### src/rtl/dcache_refill_ctrl_if.sv
// rtl/dcache_refill_ctrl_if.sv - bus bundle between the refill controller and its neighbours
// Purpose: groups the miss request, store-hit request, memory read channel,
//          data-array write port and status signals of dcache_refill_ctrl.
// Modports:
//   master - the refill controller (drives readies, mem request, data-array writes, status)
//   slave  - the surrounding system (cache FSM, memory, data arrays)
interface dcache_refill_ctrl_if #(
  parameter int DATA_WIDTH   = 32,
  parameter int WAYS         = 4,
  parameter int INDEX_WIDTH  = 3,
  parameter int OFFSET_WIDTH = 5,
  parameter int ADDR_WIDTH   = 32
);
  localparam int WAY_W  = (WAYS > 1) ? $clog2(WAYS) : 1;
  localparam int STRB_W = DATA_WIDTH / 8;

  // Miss (refill) request
  logic                    miss_valid;
  logic                    miss_ready;
  logic [ADDR_WIDTH-1:0]   miss_addr;
  logic [WAY_W-1:0]        miss_way;
  // Store-hit write request
  logic                    hit_wr_valid;
  logic                    hit_wr_ready;
  logic [ADDR_WIDTH-1:0]   hit_wr_addr;
  logic [WAY_W-1:0]        hit_wr_way;
  logic [DATA_WIDTH-1:0]   hit_wr_data;
  logic [STRB_W-1:0]       hit_wr_strb;
  // Memory burst read
  logic                    mem_req_valid;
  logic                    mem_req_ready;
  logic [ADDR_WIDTH-1:0]   mem_req_addr;
  logic [7:0]              mem_req_len;
  logic                    mem_rsp_valid;
  logic                    mem_rsp_ready;
  logic [DATA_WIDTH-1:0]   mem_rsp_data;
  logic                    mem_rsp_last;
  // Data-array write port
  logic [WAYS-1:0]         da_wen;
  logic [INDEX_WIDTH-1:0]  da_waddr;
  logic [DATA_WIDTH-1:0]   da_wdata;
  logic                    da_wr_hit;
  logic [OFFSET_WIDTH-1:0] da_offset;
  logic [STRB_W-1:0]       da_strb;
  // Status
  logic                    busy;
  logic                    refill_done;
  logic                    refill_err;

  modport master (
    input  miss_valid, miss_addr, miss_way,
    input  hit_wr_valid, hit_wr_addr, hit_wr_way, hit_wr_data, hit_wr_strb,
    input  mem_req_ready, mem_rsp_valid, mem_rsp_data, mem_rsp_last,
    output miss_ready, hit_wr_ready,
    output mem_req_valid, mem_req_addr, mem_req_len, mem_rsp_ready,
    output da_wen, da_waddr, da_wdata, da_wr_hit, da_offset, da_strb,
    output busy, refill_done, refill_err
  );

  modport slave (
    output miss_valid, miss_addr, miss_way,
    output hit_wr_valid, hit_wr_addr, hit_wr_way, hit_wr_data, hit_wr_strb,
    output mem_req_ready, mem_rsp_valid, mem_rsp_data, mem_rsp_last,
    input  miss_ready, hit_wr_ready,
    input  mem_req_valid, mem_req_addr, mem_req_len, mem_rsp_ready,
    input  da_wen, da_waddr, da_wdata, da_wr_hit, da_offset, da_strb,
    input  busy, refill_done, refill_err
  );
endinterface

### src/rtl/dcache_refill_ctrl.sv
// rtl/dcache_refill_ctrl.sv - serialises line refills and store-hit writes into the data arrays
// Purpose: accepts refill requests (burst read from memory, beats written in
//          shift-in mode) and single-word store hits (byte-masked merge mode),
//          driving a one-hot way enable into the per-way data arrays.
// Ports:
//   clk - rising-edge clock
//   rst - asynchronous active-high reset
//   bus - dcache_refill_ctrl_if.master: miss/hit requests, memory read
//         channel, data-array write port, busy/refill_done/refill_err
module dcache_refill_ctrl #(
  parameter int DATA_WIDTH   = 32,
  parameter int WORDS        = 8,
  parameter int WAYS         = 4,
  parameter int INDEX_WIDTH  = 3,
  parameter int OFFSET_WIDTH = 5,
  parameter int ADDR_WIDTH   = 32
) (
  input logic             clk,
  input logic             rst,
  dcache_refill_ctrl_if.master bus
);
  localparam int WAY_W  = (WAYS > 1) ? $clog2(WAYS) : 1;
  localparam int CNT_W  = $clog2(WORDS) + 1;
  localparam int STRB_W = DATA_WIDTH / 8;

  typedef enum logic [2:0] {
    IDLE  = 3'd0,
    REQ   = 3'd1,
    RECV  = 3'd2,
    DRAIN = 3'd3,
    DONE  = 3'd4
  } state_t;

  state_t                r_state;
  state_t                w_state_nxt;
  logic [ADDR_WIDTH-1:0] r_addr;
  logic [WAY_W-1:0]      r_way;
  logic [CNT_W-1:0]      r_cnt;
  logic                  r_err;

  logic w_miss_hs;
  logic w_beat_hs;
  logic w_cnt_full;

  assign w_cnt_full = (r_cnt == CNT_W'(WORDS - 1));

  // Low address bits of the miss and high bits of the store address are
  // intentionally unused; fold them here so the intent is explicit.
  logic w_unused_bits;
  assign w_unused_bits = ^{bus.miss_addr[OFFSET_WIDTH-1:0], bus.hit_wr_addr[1:0],
                           bus.hit_wr_addr[ADDR_WIDTH-1:OFFSET_WIDTH+INDEX_WIDTH]};

  always_ff @(posedge clk or posedge rst) begin
    if (rst) begin
      r_state <= IDLE;
    end else begin
      r_state <= w_state_nxt;
    end
  end

  always_comb begin
    w_state_nxt       = r_state;
    w_miss_hs         = 1'b0;
    w_beat_hs         = 1'b0;
    bus.miss_ready    = 1'b0;
    bus.hit_wr_ready  = 1'b0;
    bus.mem_req_valid = 1'b0;
    bus.mem_req_addr  = r_addr;
    bus.mem_req_len   = 8'(WORDS - 1);
    bus.mem_rsp_ready = 1'b0;
    bus.da_wen        = '0;
    bus.da_waddr      = '0;
    bus.da_wdata      = '0;
    bus.da_wr_hit     = 1'b0;
    bus.da_offset     = '0;
    bus.da_strb       = '0;
    bus.busy          = (r_state != IDLE);
    bus.refill_done   = 1'b0;
    bus.refill_err    = 1'b0;

    case (r_state)
      IDLE: begin
        bus.miss_ready   = 1'b1;
        // A pending miss always wins over a store hit.
        bus.hit_wr_ready = !bus.miss_valid;
        if (bus.miss_valid) begin
          w_miss_hs   = 1'b1;
          w_state_nxt = REQ;
        end else if (bus.hit_wr_valid) begin
          bus.da_wen    = WAYS'(1) << bus.hit_wr_way;
          bus.da_waddr  = bus.hit_wr_addr[OFFSET_WIDTH +: INDEX_WIDTH];
          bus.da_offset = {bus.hit_wr_addr[OFFSET_WIDTH-1:2], 2'b00};
          bus.da_wr_hit = 1'b1;
          bus.da_wdata  = bus.hit_wr_data;
          bus.da_strb   = bus.hit_wr_strb;
        end
      end
      REQ: begin
        bus.mem_req_valid = 1'b1;
        if (bus.mem_req_ready) w_state_nxt = RECV;
      end
      RECV: begin
        bus.mem_rsp_ready = 1'b1;
        if (bus.mem_rsp_valid) begin
          w_beat_hs     = 1'b1;
          bus.da_wen    = WAYS'(1) << r_way;
          bus.da_waddr  = r_addr[OFFSET_WIDTH +: INDEX_WIDTH];
          bus.da_wdata  = bus.mem_rsp_data;
          if (bus.mem_rsp_last)  w_state_nxt = DONE;
          else if (w_cnt_full)   w_state_nxt = DRAIN;
        end
      end
      DRAIN: begin
        bus.mem_rsp_ready = 1'b1;
        if (bus.mem_rsp_valid && bus.mem_rsp_last) w_state_nxt = DONE;
      end
      DONE: begin
        bus.refill_done = 1'b1;
        bus.refill_err  = r_err;
        w_state_nxt     = IDLE;
      end
      default: w_state_nxt = IDLE;
    endcase
  end

  always_ff @(posedge clk or posedge rst) begin
    if (rst) begin
      r_addr <= '0;
      r_way  <= '0;
      r_cnt  <= '0;
      r_err  <= 1'b0;
    end else begin
      if (w_miss_hs) begin
        r_addr <= {bus.miss_addr[ADDR_WIDTH-1:OFFSET_WIDTH], {OFFSET_WIDTH{1'b0}}};
        r_way  <= bus.miss_way;
        r_cnt  <= '0;
        r_err  <= 1'b0;
      end
      if (w_beat_hs) begin
        r_cnt <= r_cnt + 1'b1;
        // Error when last arrives early, or the line fills without last.
        if (bus.mem_rsp_last != w_cnt_full) r_err <= 1'b1;
      end
      if (r_state == DONE) r_err <= 1'b0;
    end
  end
endmodule

### src/flat_wrapper.sv
// flat-port wrapper written by rule: the top's interface ports become plain ports
module dcache_refill_ctrl_flat 
#(
  parameter int DATA_WIDTH   = 32,
  parameter int WORDS        = 8,
  parameter int WAYS         = 4,
  parameter int INDEX_WIDTH  = 3,
  parameter int OFFSET_WIDTH = 5,
  parameter int ADDR_WIDTH   = 32
)
  (clk, rst, bus_miss_valid, bus_miss_addr, bus_miss_way, bus_hit_wr_valid, bus_hit_wr_addr, bus_hit_wr_way, bus_hit_wr_data, bus_hit_wr_strb, bus_mem_req_ready, bus_mem_rsp_valid, bus_mem_rsp_data, bus_mem_rsp_last, bus_miss_ready, bus_hit_wr_ready, bus_mem_req_valid, bus_mem_req_addr, bus_mem_req_len, bus_mem_rsp_ready, bus_da_wen, bus_da_waddr, bus_da_wdata, bus_da_wr_hit, bus_da_offset, bus_da_strb, bus_busy, bus_refill_done, bus_refill_err);
  dcache_refill_ctrl_if #(.DATA_WIDTH(DATA_WIDTH), .WAYS(WAYS), .INDEX_WIDTH(INDEX_WIDTH), .OFFSET_WIDTH(OFFSET_WIDTH), .ADDR_WIDTH(ADDR_WIDTH)) bus_i ();
  input logic clk;
  input logic rst;
  input wire logic [$bits(bus_i.miss_valid)-1:0] bus_miss_valid;
  input wire logic [$bits(bus_i.miss_addr)-1:0] bus_miss_addr;
  input wire logic [$bits(bus_i.miss_way)-1:0] bus_miss_way;
  input wire logic [$bits(bus_i.hit_wr_valid)-1:0] bus_hit_wr_valid;
  input wire logic [$bits(bus_i.hit_wr_addr)-1:0] bus_hit_wr_addr;
  input wire logic [$bits(bus_i.hit_wr_way)-1:0] bus_hit_wr_way;
  input wire logic [$bits(bus_i.hit_wr_data)-1:0] bus_hit_wr_data;
  input wire logic [$bits(bus_i.hit_wr_strb)-1:0] bus_hit_wr_strb;
  input wire logic [$bits(bus_i.mem_req_ready)-1:0] bus_mem_req_ready;
  input wire logic [$bits(bus_i.mem_rsp_valid)-1:0] bus_mem_rsp_valid;
  input wire logic [$bits(bus_i.mem_rsp_data)-1:0] bus_mem_rsp_data;
  input wire logic [$bits(bus_i.mem_rsp_last)-1:0] bus_mem_rsp_last;
  output wire logic [$bits(bus_i.miss_ready)-1:0] bus_miss_ready;
  output wire logic [$bits(bus_i.hit_wr_ready)-1:0] bus_hit_wr_ready;
  output wire logic [$bits(bus_i.mem_req_valid)-1:0] bus_mem_req_valid;
  output wire logic [$bits(bus_i.mem_req_addr)-1:0] bus_mem_req_addr;
  output wire logic [$bits(bus_i.mem_req_len)-1:0] bus_mem_req_len;
  output wire logic [$bits(bus_i.mem_rsp_ready)-1:0] bus_mem_rsp_ready;
  output wire logic [$bits(bus_i.da_wen)-1:0] bus_da_wen;
  output wire logic [$bits(bus_i.da_waddr)-1:0] bus_da_waddr;
  output wire logic [$bits(bus_i.da_wdata)-1:0] bus_da_wdata;
  output wire logic [$bits(bus_i.da_wr_hit)-1:0] bus_da_wr_hit;
  output wire logic [$bits(bus_i.da_offset)-1:0] bus_da_offset;
  output wire logic [$bits(bus_i.da_strb)-1:0] bus_da_strb;
  output wire logic [$bits(bus_i.busy)-1:0] bus_busy;
  output wire logic [$bits(bus_i.refill_done)-1:0] bus_refill_done;
  output wire logic [$bits(bus_i.refill_err)-1:0] bus_refill_err;
  assign bus_i.miss_valid = bus_miss_valid;
  assign bus_i.miss_addr = bus_miss_addr;
  assign bus_i.miss_way = bus_miss_way;
  assign bus_i.hit_wr_valid = bus_hit_wr_valid;
  assign bus_i.hit_wr_addr = bus_hit_wr_addr;
  assign bus_i.hit_wr_way = bus_hit_wr_way;
  assign bus_i.hit_wr_data = bus_hit_wr_data;
  assign bus_i.hit_wr_strb = bus_hit_wr_strb;
  assign bus_i.mem_req_ready = bus_mem_req_ready;
  assign bus_i.mem_rsp_valid = bus_mem_rsp_valid;
  assign bus_i.mem_rsp_data = bus_mem_rsp_data;
  assign bus_i.mem_rsp_last = bus_mem_rsp_last;
  assign bus_miss_ready = bus_i.miss_ready;
  assign bus_hit_wr_ready = bus_i.hit_wr_ready;
  assign bus_mem_req_valid = bus_i.mem_req_valid;
  assign bus_mem_req_addr = bus_i.mem_req_addr;
  assign bus_mem_req_len = bus_i.mem_req_len;
  assign bus_mem_rsp_ready = bus_i.mem_rsp_ready;
  assign bus_da_wen = bus_i.da_wen;
  assign bus_da_waddr = bus_i.da_waddr;
  assign bus_da_wdata = bus_i.da_wdata;
  assign bus_da_wr_hit = bus_i.da_wr_hit;
  assign bus_da_offset = bus_i.da_offset;
  assign bus_da_strb = bus_i.da_strb;
  assign bus_busy = bus_i.busy;
  assign bus_refill_done = bus_i.refill_done;
  assign bus_refill_err = bus_i.refill_err;
  dcache_refill_ctrl #(.DATA_WIDTH(DATA_WIDTH), .WORDS(WORDS), .WAYS(WAYS), .INDEX_WIDTH(INDEX_WIDTH), .OFFSET_WIDTH(OFFSET_WIDTH), .ADDR_WIDTH(ADDR_WIDTH)) u_core (.clk(clk), .rst(rst), .bus(bus_i));
endmodule
### config.mk
export PLATFORM = asap7
export DESIGN_NAME = dcache_refill_ctrl_flat
export DESIGN_NICKNAME = d
export VERILOG_FILES = /design/src/rtl/dcache_refill_ctrl_if.sv /design/src/rtl/dcache_refill_ctrl.sv /design/src/flat_wrapper.sv
export SDC_FILE = /design/constraint.sdc
export NUM_CORES = 1
export LEC_CHECK = 0
export BUFFER_PORTS_ARGS = -buffer_cell BUFx2_ASAP7_75t_R
export CAP_MARGIN = 20
export CORE_UTILIZATION = 35
export CORNER = TC
export CTS_BUF_LIST = BUFx8_ASAP7_75t_R
export DETAILED_ROUTE_END_ITERATION = 10
export PLACE_DENSITY_LB_ADDON = 0.2
export SLEW_MARGIN = 20
export SYNTH_ARGS = -nofsm -noshare
export SYNTH_HDL_FRONTEND = slang
export SYNTH_SLANG_ARGS = --single-unit
### constraint.sdc
# times in ps, capacitances in fF
create_clock -name clk -period 370 [get_ports clk]
set_input_delay 37 -clock clk [delete_from_list [all_inputs] [get_ports clk]]
set_output_delay 37 -clock clk [all_outputs]
set_load 2 [all_outputs]
* After elaboration in Yosys (flattened, before gate mapping)
Index checks and enable logic that the tools add are counted.
** Operators by class
- $lt $le $gt $ge :: 0
- $mul :: 0
- Bitwise operators :: 0
- Eq/ne operators :: 11
- Multiplexer cells :: 44
- Add/sub/neg operators :: 1
- Reduce and logical (&&, ||, !) cells :: 7
- Div/mod/pow operators :: 0
- Shift-type cells :: 2
** Operators with widths (count)
- 2-to-1 mux 32 bit :: 3
- one-hot mux 32 bit (2 select lines) :: 1
- 2-to-1 mux 4 bit :: 8
- 2-to-1 mux 3 bit :: 9
- 2-to-1 mux 1 bit :: 17
- 2-to-1 mux 5 bit :: 3
- one-hot mux 3 bit (4 select lines) :: 1
- one-hot mux 4 bit (2 select lines) :: 1
- left shift 1 x 2 -> 4 bit, first input constant :: 2
- equality test 3 x 2 -> 1 bit, second input constant :: 2
- != test 2 bit, second input constant :: 3
- one-hot mux 3 bit (2 select lines) :: 1
- AND reduction 5 bit :: 1
- adder 4 x 1 -> 4 bit, second input constant :: 1
- equality test 4 x 3 -> 1 bit, second input constant :: 1
- equality test 3 x 1 -> 1 bit, second input constant :: 1
- equality test 3 bit, second input constant :: 1
- zero test 3 bit :: 1
- != test 3 x 2 -> 1 bit, second input constant :: 1
- nonzero test 3 bit :: 1
- != test 2 x 1 -> 1 bit, second input constant :: 1
- nonzero test 2 bit :: 1
- OR reduction 2 bit :: 1
- logical AND 1 bit :: 1
- 2 further kinds :: 2
** Storage, ports and cells
- Bits in writable memories :: 0
- Bits in read-only memories :: 0
- Bits of input ports :: 143
- Latch bits :: 0
- Word-level logic and storage cells :: 70
- Memories kept :: 0
- Output and inout port bits :: 96
- Register bits after elaboration :: 37

* Logic depth before layout (Yosys ltp)
Gate-level depths: netlist (run 1).
- Depth after elaboration :: 6
- Depth in mapped cells :: 6
- Depth with buffers taken out :: 4

* Worst setup path after synthesis (run 1)
Ideal clock, no wire load.
- Kind :: register to output
- Start :: reg u_core.r_state[1]
- End :: out bus_da_wen[0]
- Data required time :: 333.0 ps
- Path slack :: 115.6 ps
- Arrival :: 217.4 ps
- Stages on the path, launching flop included :: 6
- Cells stage by stage :: DFFASRHQNx1 > INVx1 > AND3x1 > BUFx6f > AND2x2 > AO32x2
** Between the ends
- Word-level cells in the longest chain between the ends :: 2
** RTL lines
- from (decl) :: RTL line dcache_refill_ctrl.sv:34 : state_t r_state;
- from (signal assigned) :: RTL line dcache_refill_ctrl.sv:57 : r_state <= w_state_nxt;
- equality test 3 x 2 -> 1 bit or zero test 3 bit (tied branches) :: RTL line dcache_refill_ctrl.sv:81 : case (r_state)
- one-hot mux 4 bit (2 select lines) * :: RTL line dcache_refill_ctrl.sv:81
- to (decl) :: RTL line flat_wrapper.sv:33 : output wire logic [$bits(bus_i.da_wen)-1:0] bus_da_wen;
Every way passes the cells marked *; elsewhere a longest branch is shown, timed or not.

* Worst setup path in the final report (run 1)
- Start :: reg u_core.r_state[1]
- End :: out bus_da_wen[1]
The elaborated chain is that of the path after synthesis.

==> reports/metrics.yaml, run 1 <==
timing:
  slew_headroom_pct: 60.3
  grt_setup_unrepaired: "no"
  hold-worst-slack_ps: 11.2
  totalNegativeSetupSlack_ps: 0
  number_of_endpoints_with_negative_hold_slack_in_the_final_report: 0
  setup_viol: 0
  setup_slack_ps: 20.0
  max_clock_freq_ghz: 2.86
  period_share_pct: 94.6
  period_needed_ps: 350
  report.final.slew_viol_count: 0
  actual_transition_at_the_worst_max_transition_pin_ps: 127
  post_route_skew_ps: 2.31
setup_path:
  reg2reg_from: "u_core.r_state[2]"
  r2r_cells: 5
  worst-r2r-setup-slack_ps: 50
  critPathArrivalTime_ps: 313
  timing.critical_path.from_type: "register"
  worstSetupEndpointType: "output pin"
  worst_ep_required_time_ps: 333
  rr_endpoint: "u_core.r_cnt[0]"
  timing.critical_path.fanout_max: 15
  worst-setup-path-type: "register to output pin"
grt:
  grt_util_m4_pct: 3.56
  global_route.peak_usage_layer: "M2"
  gr-usage-m2_pct: 18.3
  grt_max_degree: 38
  first_global_vias: 3271
  globalRouteOverflowTotal: 0
  grt_pass1_wl_mm: 1.57
  grt_util_m3_pct: 16.5
  gr-usage-all-layers_pct: 8.59
floorplanning:
  core_area_um2: 95.5
  row_count: 36
  start_util_pct: 35.8
  pin_count: 239
  die_height_um: 11.9
  die-area_um2: 141
  die-width_um: 11.9
final_layout:
  antenna_cells_inserted: 0
  final.fill_count: 548
  drive_gt1_share_pct: 55.1
  num-nets-final: 623
  finish.utilization_pct: 53.2
  synthToLayoutAreaGrowth_pct: 48.3
placed_design:
  weighted_congestion_reported_at_the_end_of_routability_driven_placement: 0.530
  port-buffer-count: 192
  place_worst_setup_slack_ps: 51.3
  dp.final_hpwl_um: 850
hold_path:
  hold_end: "u_core.r_state[2]"
  worst_hold_path.num_cells: 2
  timing.hold.worst.class: "input port to register"
  min_from: "bus_mem_rsp_last"
synth:
  summed_instance_area_of_the_synthesized_netlist_um2: 34.2
  ys_ff_latch: 37
  yosys.cell_types.count: 25
  syn_area_per_cell_um2: 0.130
  syn_inst: 264
  synth-seq-area-share_pct: 41.0
  yosysWarningCount: 1
power_and_ir_drop:
  worst_ir_drop_vdd_mv: 4.67
  total_leakage_power_nw: 39.4
  power_density_mw_per_mm2: 15000
drt:
  drc: 0
  wl_final_mm: 1.07
  drtAntennaViolNets: 0
  vias: 3463
  dr.first_iter.drc_count: 89
  drtPass1Iterations: 4
  drt-vias-per-instance: 6.26
  wl_per_cell_um: 1.93
clock_tree:
  clock_sinks: 37
  post-cts-setup-buffers: 0
  tritoncts_clock_tree: "done"
  postCtsHoldBufs: 0
  clk_path_buf_depth: 2
  cts-buffers-inserted: 5
  cts_root_buffer: "BUFx8_ASAP7_75t_R"
  clkLatencyLatePin_ps: 48
  cts.reportedPaths.clkPinSlew_ps: 15
  cts_htree_levels: 2
  ctsResizeCount: 0
job:
  max_cap_violations: 0
status:
  run_status: "completed"
-- stage by stage --
step | instances | cell area [µm²] | power, W
final | 553 | 50.8 | 0.000761
after global routing | 553 | 50.8 | 0.000790
after CTS | 553 | 50.8 | 0.000765
after detailed placement | 545 | 49.7 | 0.000672
after global placement | 545 | 49.7 | 0.000668
after floorplan | 314 | 36.4 | 0.000559
-- how the worst max path moves through the flow --
| stage | startpoint | end | slack (ps) | cells after the start |
|---|---|---|---|---|
| after floorplan | u_core.r_state[1] | bus_da_wen[0] | 116 | 5 |
| after global placement | u_core.r_state[2] | u_core.r_cnt[0] | 54 | 5 |
| after detailed placement | u_core.r_state[2] | u_core.r_cnt[0] | 51 | 5 |
| after CTS | u_core.r_state[1] | bus_da_wen[1] | 20 | 6 |
| after global routing | u_core.r_state[1] | bus_da_wen[1] | 8 | 6 |
| final | u_core.r_state[1] | bus_da_wen[1] | 20 | 6 |
-- synth_stat cells --
cell / number / area share, %
OA21x2_ASAP7_75t_R: 32 / 9.5
OR3x1_ASAP7_75t_R: 4 / 1.0
TIELOx1_ASAP7_75t_R: 1 / 0.13
OR2x2_ASAP7_75t_R: 1 / 0.26
BUFx3_ASAP7_75t_R: 2 / 0.51
OAI21x1_ASAP7_75t_R: 3 / 1.0
AND3x4_ASAP7_75t_R: 1 / 0.60
BUFx2_ASAP7_75t_R: 28 / 6.0
NAND2x1_ASAP7_75t_R: 2 / 0.51
AND3x1_ASAP7_75t_R: 5 / 1.3
NOR2x1_ASAP7_75t_R: 3 / 0.77
NAND2x2_ASAP7_75t_R: 1 / 0.43
OA211x2_ASAP7_75t_R: 2 / 0.68
INVx1_ASAP7_75t_R: 43 / 5.5
AO32x1_ASAP7_75t_R: 30 / 10
BUFx4f_ASAP7_75t_R: 2 / 0.68
AO21x1_ASAP7_75t_R: 33 / 8.4
TIEHIx1_ASAP7_75t_R: 1 / 0.13
XOR2x2_ASAP7_75t_R: 1 / 0.47
AND4x1_ASAP7_75t_R: 3 / 0.89
BUFx6f_ASAP7_75t_R: 6 / 2.6
DFFASRHQNx1_ASAP7_75t_R: 37 / 41
AND2x2_ASAP7_75t_R: 11 / 2.8
AO32x2_ASAP7_75t_R: 11 / 4.2
AND2x4_ASAP7_75t_R: 1 / 0.43
-- worst max-delay path, stage by stage (launching register included) --
cell and delay (ps):
DFFASRHQNx1_ASAP7_75t_R 78, INVx1_ASAP7_75t_R 39, AND3x1_ASAP7_75t_R 38, BUFx3_ASAP7_75t_R 31, AND2x2_ASAP7_75t_R 26, AO32x2_ASAP7_75t_R 29
BUFx2_ASAP7_75t_R 22
-- flip-flops by register name, summed over array words and instances, names as in the netlist --
register and flops:
u_core.bus.mem_req_addr 27, u_core.r_state 3, u_core.r_err 1, u_core.r_cnt 4, u_core.r_way 2
-- kinds of logic after synthesis --
kind of cell	share of synthesized area, %
other	0.256
AOI/OAI and AO/OA	34.1
DFF	41.0
xor gates and xnor gates	0.468
buffers and inverters	15.2
and+or+nand+nor	8.99
-- metal layers --
layer | wire length, µm | vias up | share of wire (%)
M1 | - | 1299 | -
M2 | 347 | 1758 | 32
M3 | 459 | 323 | 43
M4 | 180 | 83 | 17
M5 | 81 | 0 | 7.6
M6 | 0 | 0 | 0
M7 | 0 | - | 0
-- cell type report --
cell class	count	area [µm²]	area share, %
Clock inverter	3	0.219	0.431
Tap cell	72	2.10	4.13
Timing Repair Buffer	197	14.5	28.5
Inverter	43	1.88	3.70
Tie cell	52	2.27	4.48
Multi-Input combinational cell	144	14.9	29.4
Clock buffer	5	0.875	1.72
Sequential cell	37	14.0	27.6
-- cells in the final DEF (no fill, tap or decap), types with 2 or more instances in the layout --
cell                     synthesis  layout
AO21x1_ASAP7_75t_R              33      33
NOR2x1_ASAP7_75t_R               3       3
OR3x1_ASAP7_75t_R                4       4
BUFx3_ASAP7_75t_R                2       4
TIELOx1_ASAP7_75t_R              1      12
AND4x1_ASAP7_75t_R               3       3
BUFx8_ASAP7_75t_R                0       5
OA211x2_ASAP7_75t_R              2       2
INVx1_ASAP7_75t_R               43      44
AND2x2_ASAP7_75t_R              11      11
AND3x1_ASAP7_75t_R               5       5
OAI21x1_ASAP7_75t_R              3       3
AO32x2_ASAP7_75t_R              11      11
BUFx2_ASAP7_75t_R               28     192
DFFASRHQNx1_ASAP7_75t_R         37      37
AO32x1_ASAP7_75t_R              30      30
OA21x2_ASAP7_75t_R              32      32
NAND2x1_ASAP7_75t_R              2       2
TIEHIx1_ASAP7_75t_R              1      40
-- where the power goes --
part	total [W]	internal [W]	switching, W
combinational	0.000436	0.000223	0.000213
sequential	0.000231	0.000202	0.0000284
clock	0.0000935	0.0000493	0.0000442
Power figures use the tool's default switching activity.
==> inputs of run 2 (changes only) <==
--- a/config.mk
+++ b/config.mk
@@ -9,7 +9,7 @@
 export CAP_MARGIN = 20
 export CORE_UTILIZATION = 35
 export CORNER = TC
-export CTS_BUF_LIST = BUFx8_ASAP7_75t_R
+export CTS_BUF_LIST = BUFx4_ASAP7_75t_R
 export DETAILED_ROUTE_END_ITERATION = 10
 export PLACE_DENSITY_LB_ADDON = 0.2
 export SLEW_MARGIN = 20
==> run 2 against run 1 <==
Against the previous run:
- clock-buffer cell count is 1 higher
- non-clock buffer count is 20 higher
- critical path type unchanged
- cell area is 2.3% higher
- worst setup slack worse by 2.1 ps
- cell count is 3.6% higher
==> reports/metrics.yaml, run 2 (synthesis results as in run 1) <==
clock_tree:
  cts_root_buffer: "BUFx4_ASAP7_75t_R"
  clkLatencyLatePin_ps: 56  # +8 ps
  cts-buffers-inserted: 5  # unchanged
  cts_htree_levels: 2  # unchanged
  post-cts-setup-buffers: 0  # unchanged
  cts.reportedPaths.clkPinSlew_ps: 24  # +9 ps
  clk_path_buf_depth: 2  # unchanged
  clock_sinks: 37  # unchanged
  tritoncts_clock_tree: "done"
setup_path:
  worstSetupEndpointType: "output pin"
  critical_path.startpoint: "u_core.r_state[2]"
  r2r_cells: 5  # unchanged
  worst-setup-path-type: "register to output pin"
  worst_ep_required_time_ps: 333  # about the same
  timing.critical_path.from_type: "register"
  timing.critical_path.to: "bus_da_wen[1]"
  critPathArrivalTime_ps: 315  # +2 ps
  worst-r2r-setup-slack_ps: 63  # +13 ps
  rr_endpoint: "u_core.r_cnt[0]"
  reg2reg_from: "u_core.r_state[1]"
  timing.critical_path.fanout_max: 15  # unchanged
placed_design:
  dp.final_hpwl_um: 850  # unchanged
  weighted_congestion_reported_at_the_end_of_routability_driven_placement: 0.530  # unchanged
  port-buffer-count: 192  # unchanged
  dpl-instance-area_um2: 49.7  # unchanged
hold_path:
  timing.hold.worst.class: "input port to register"
floorplanning:
  die-area_um2: 141  # unchanged
  die_height_um: 11.9  # unchanged
  start_util_pct: 35.8  # unchanged
  row_count: 36  # unchanged
  die-width_um: 11.9  # unchanged
  pin_count: 239  # unchanged
  core_area_um2: 95.5  # unchanged
drt:
  wl_per_cell_um: 1.88  # -2.6%
  drt-vias-per-instance: 6.25  # -0.26%
  vias: 3579  # +3.3%
  drtAntennaViolNets: 0  # unchanged
  wl_final_mm: 1.08  # +0.94%
  dr.first_iter.drc_count: 95  # +6.7%
  drtPass1Iterations: 4  # unchanged
  drc: 0  # unchanged
grt:
  grt_pass1_wl_mm: 1.57  # about the same
  global_route.peak_usage_layer: "M2"
  grt_util_m3_pct: 16.4  # -0.11 points
  grt_util_m4_pct: 3.64  # +0.087 points
  gr-usage-all-layers_pct: 8.59  # about the same
  gr-usage-m2_pct: 18.4  # +0.095 points
  first_global_vias: 3292  # +0.64%
  grt_max_degree: 38  # unchanged
  globalRouteOverflowTotal: 0  # unchanged
timing:
  setup_viol: 0  # unchanged
  grt_setup_unrepaired: "no"
  slew_headroom_pct: 60.0  # -0.29 points
  post_route_skew_ps: 3.56  # +1.25 ps
  report.final.slew_viol_count: 0  # unchanged
  hold-worst-slack_ps: 1.09  # -10.1 ps
  max_clock_freq_ghz: 2.84  # -0.60%
  totalNegativeSetupSlack_ps: 0  # unchanged
  actual_transition_at_the_worst_max_transition_pin_ps: 128  # +0.929 ps
  period_needed_ps: 352  # +2.11 ps
  number_of_endpoints_with_negative_hold_slack_in_the_final_report: 0  # unchanged
  period_share_pct: 95.2  # +0.57 points
final_layout:
  most-common-layout-cells: "212 x BUFx2_ASAP7_75t_R, 42 x INVx1_ASAP7_75t_R, 40 x TIEHIx1_ASAP7_75t_R, 37 x DFFASRHQNx1_ASAP7_75t_R, 33 x AO21x1_ASAP7_75t_R"
  final.fill_count: 534  # -2.6%
  drive_gt1_share_pct: 57.5  # +2.4 points
  final_common_cell: "BUFx2_ASAP7_75t_R"
  finalInstanceArea_um2: 52.0  # +2.3%
  num-nets-final: 643  # +3.2%
  combined_area_of_the_multi_input_logic_cells_um2: 14.9  # about the same
  antenna_cells_inserted: 0  # unchanged
  synthToLayoutAreaGrowth_pct: 51.8
  max_reg_flops: 27  # unchanged
  sequential_cell_area_um2: 14.0  # unchanged
power_and_ir_drop:
  power_density_mw_per_mm2: 14300  # -4.3%
  worst_ir_drop_vdd_mv: 3.60  # -23%
  power_w: 0.000745  # -2.0%
  total_leakage_power_nw: 40.3  # +2.3%
job:
  max_cap_violations: 0  # unchanged
status:
  run_status: "completed"
run 2: cell count changes in the layout (fill, tap and decap cells not counted):
cell,delta
INVx1_ASAP7_75t_R,-2
BUFx4_ASAP7_75t_R,+6
INVx2_ASAP7_75t_R,+1
AND3x1_ASAP7_75t_R,-1
BUFx8_ASAP7_75t_R,-5
AND3x2_ASAP7_75t_R,+1
BUFx2_ASAP7_75t_R,+20
run 2: critical path: stages (launching register included):
cell	delay (ps)
DFFASRHQNx1_ASAP7_75t_R	85
AND2x2_ASAP7_75t_R	37
AND3x1_ASAP7_75t_R	22
BUFx3_ASAP7_75t_R	30
AND2x2_ASAP7_75t_R	26
AO32x2_ASAP7_75t_R	35
BUFx2_ASAP7_75t_R	23
run 2: final cells by class:
type                       count  area share (%)
tie                           52            4.38
multi-input combinational    144            28.7
clock buffer                   6            1.18
sequential                    37            27.0
inverter                      43            3.65
clock inverter                 2           0.337
tap                           72            4.04
timing repair buffer         217            30.7
run 2: repair_timing:
action	4_1_cts	5_1_grt
setup endpoints to repair	0	6
resized for setup	0	2
hold buffers	3	17
hold endpoints to repair	3	17
run 2: worst min-delay path by stage:
stage	depth (start not counted)	slack, ps	from	end
2_1_floorplan	1	39	bus_mem_rsp_valid	u_core.r_state[2]
3_3_place_gp	2	63	bus_mem_rsp_last	u_core.r_state[2]
3_5_place_dp	2	63	bus_mem_rsp_last	u_core.r_state[2]
4_1_cts	2	0.08	bus_miss_addr[14]	u_core.bus.mem_req_addr[14]
5_1_grt	2	0.04	bus_miss_addr[12]	u_core.bus.mem_req_addr[12]
6_report	2	1	bus_miss_addr[22]	u_core.bus.mem_req_addr[22]
run 2: power breakdown:
| part | leakage (nW) | internal (W) | switching [W] |
|---|---|---|---|
| registers | 6.73 | 0.000201 | 0.0000291 |
| clock network | 0.921 | 0.0000320 | 0.0000418 |
| logic | 32.6 | 0.000226 | 0.000214 |
run 2: through the flow:
stage	cells	util (%)	setup slack, ps
CTS	556	53.1	10.1
global placement	545	52.0	54.3
global route	573	54.4	7.75
floorplan	314	-	116
finish	573	54.4	17.9
detailed placement	545	52.0	51.3
run 2: metal layers:
layer / share of wire (%) / routed length (µm) / vias to the layer above
M1: - / - / 1339
M2: 32 / 343 / 1823
M3: 44 / 470 / 332
M4: 17 / 182 / 85
M5: 7.6 / 82 / 0
M6: 0 / 0 / 0
M7: 0 / 0 / -
==> inputs of run 3 (changes only) <==
--- a/config.mk
+++ b/config.mk
@@ -11,7 +11,7 @@
 export CORNER = TC
 export CTS_BUF_LIST = BUFx4_ASAP7_75t_R
 export DETAILED_ROUTE_END_ITERATION = 10
-export PLACE_DENSITY_LB_ADDON = 0.2
+export PLACE_DENSITY = 0.74
 export SLEW_MARGIN = 20
 export SYNTH_ARGS = -nofsm -noshare
 export SYNTH_HDL_FRONTEND = slang
==> run 3 against run 2 <==
Against the previous run:
- cell count rose by 1.2%
- total power rose by 0.15%
- global-route usage fell by 0.19 points
- sequential share of layout area fell by 0.23 points
- routed wire length fell by 2.1%
- flip-flop and latch count did not move
- critical endpoint is now bus_da_wen[0]
==> reports/metrics.yaml, run 3 (synthesis results as in run 1) <==
grt:
  gr-usage-all-layers_pct: 8.40  # -0.19 points
  globalRouteOverflowTotal: 0  # unchanged
  first_global_vias: 3411  # +3.6%
  grt_max_degree: 40  # +5.3%
  grt_pass1_wl_mm: 1.56  # -1.1%
drt:
  drc: 0  # unchanged
  wl_per_cell_um: 1.82  # -3.3%
  drt-vias-per-instance: 6.21  # -0.65%
  dr.first_iter.drc_count: 97  # +2.1%
  vias: 3599  # +0.56%
  drtAntennaViolNets: 0  # unchanged
  wl_final_mm: 1.06  # -2.1%
  drtPass1Iterations: 4  # unchanged
placed_design:
  weighted_congestion_reported_at_the_end_of_routability_driven_placement: 0.533  # +0.66%
  place_worst_setup_slack_ps: 54.3  # +2.99 ps
  port-buffer-count: 192  # unchanged
  dp.final_hpwl_um: 810  # -4.8%
floorplanning:
  die_height_um: 11.9  # unchanged
  start_util_pct: 35.8  # unchanged
  die-width_um: 11.9  # unchanged
  die-area_um2: 141  # unchanged
  row_count: 36  # unchanged
  pin_count: 239  # unchanged
  core_area_um2: 95.5  # unchanged
final_layout:
  synthToLayoutAreaGrowth_pct: 53.1
  final_common_cell: "BUFx2_ASAP7_75t_R"
  antenna_cells_inserted: 0  # unchanged
  num-nets-final: 650  # +1.1%
  final.fill_count: 498  # -6.7%
  max_reg_flops: 27  # unchanged
  most-common-layout-cells: "217 x BUFx2_ASAP7_75t_R, 42 x INVx1_ASAP7_75t_R, 40 x TIEHIx1_ASAP7_75t_R, 37 x DFFASRHQNx1_ASAP7_75t_R, 33 x AO21x1_ASAP7_75t_R"
  drive_gt1_share_pct: 57.9  # +0.39 points
job:
  max_cap_violations: 0  # unchanged
power_and_ir_drop:
  total_leakage_power_nw: 40.7  # +1.0%
  worst_ir_drop_vdd_mv: 3.82  # +6.1%
  power_density_mw_per_mm2: 14200  # -0.72%
timing:
  period_share_pct: 97.0  # +1.9 points
  setup_viol: 0  # unchanged
  slew_headroom_pct: 59.4  # -0.61 points
  actual_transition_at_the_worst_max_transition_pin_ps: 130  # +1.95 ps
  setup_slack_ps: 11.0  # -6.86 ps
  grt_setup_unrepaired: "no"
  number_of_endpoints_with_negative_hold_slack_in_the_final_report: 0  # unchanged
  post_route_skew_ps: 3.05  # -0.508 ps
  totalNegativeSetupSlack_ps: 0  # unchanged
  max_clock_freq_ghz: 2.79  # -1.9%
  hold-worst-slack_ps: 1.80  # +0.703 ps
  period_needed_ps: 359  # +6.87 ps
  report.final.slew_viol_count: 0  # unchanged
hold_path:
  timing.hold.worst.class: "input port to register"
  worst_hold_path.num_cells: 2  # unchanged
clock_tree:
  cts.reportedPaths.clkPinSlew_ps: 23  # about the same
  cts_root_buffer: "BUFx4_ASAP7_75t_R"
  clock_sinks: 37  # unchanged
  tritoncts_clock_tree: "done"
  clk_path_buf_depth: 2  # unchanged
  cts-buffers-inserted: 5  # unchanged
  clkLatencyLatePin_ps: 56  # about the same
  cts_htree_levels: 2  # unchanged
setup_path:
  worstSetupEndpointType: "output pin"
  timing.critical_path.from_type: "register"
  worst-setup-path-type: "register to output pin"
  reg2reg_from: "u_core.r_state[1]"
  timing.critical_path.fanout_max: 39  # +24
  r2r_cells: 5  # unchanged
  worst-r2r-setup-slack_ps: 87  # +24 ps
  critPathArrivalTime_ps: 322  # +7 ps
  timing.critical_path.to: "bus_da_wen[0]"
  critical_path.startpoint: "u_core.r_state[1]"
  worst_ep_required_time_ps: 333  # about the same
  rr_endpoint: "u_core.r_cnt[0]"
status:
  run_status: "completed"
## run 3: routing by layer
metal | vias up | wire length (µm) | GRT usage, %
M1 | 1353 | - | -
M2 | 1778 | 331 | 17.4
M4 | 118 | 154 | 4.31
M7 | - | 0 | 0
M6 | 2 | 0 | 0
M3 | 345 | 465 | 15.7
M5 | 3 | 103 | 4.28
## run 3: worst min-delay path by stage
stage                 startpoint                     endpoint  slack (ps)
2_1_floorplan  bus_mem_rsp_valid            u_core.r_state[2]          39
3_3_place_gp    bus_miss_addr[8]   u_core.bus.mem_req_addr[8]          64
3_5_place_dp   bus_miss_addr[26]  u_core.bus.mem_req_addr[26]          64
4_1_cts          bus_miss_way[1]              u_core.r_way[1]         0.2
5_1_grt         bus_miss_addr[9]   u_core.bus.mem_req_addr[9]        0.04
6_report        bus_mem_rsp_last            u_core.r_state[2]           2
## run 3: critical path: stages (launching register included)
cell	delay [ps]
DFFASRHQNx1_ASAP7_75t_R	78
INVx2_ASAP7_75t_R	26
AND3x1_ASAP7_75t_R	31
BUFx4f_ASAP7_75t_R	34
AND2x2_ASAP7_75t_R	34
AO32x2_ASAP7_75t_R	28
BUFx2_ASAP7_75t_R	22
## run 3: layout make-up
type / instances / area, µm² / share of cell area, %
multi-input cells: 144 / 14.9 / 28.5
well taps: 72 / 2.10 / 4.01
repair buffers: 224 / 16.5 / 31.4
inverters: 43 / 1.90 / 3.62
tie cells: 52 / 2.27 / 4.34
clock inverters: 2 / 0.131 / 0.250
clock buffers: 6 / 0.612 / 1.17
flip-flops and latches: 37 / 14.0 / 26.8
## run 3: what timing repair did
action	in CTS	in global routing
setup buffers	0	2
endpoints found under the setup margin	2	2
cloned	0	0
hold endpoints to repair	4	21
hold buffers	4	21
gates resized for setup	1	1
## run 3: report_power, final
part	switching (W)	internal, W
Sequential	0.0000285	0.000201
Clock	0.0000405	0.0000310
Combinational	0.000217	0.000228
Total	0.000286	0.000461
## run 3: stage by stage
step,std cells,util (%),cell area [µm²],power [W]
floorplan,314,-,36.4,0.000559
global placement,545,52.0,49.6,0.000663
detailed placement,545,52.0,49.6,0.000669
CTS,557,53.1,50.7,0.000740
global route,580,54.9,52.4,0.000773
finish,580,54.9,52.4,0.000746
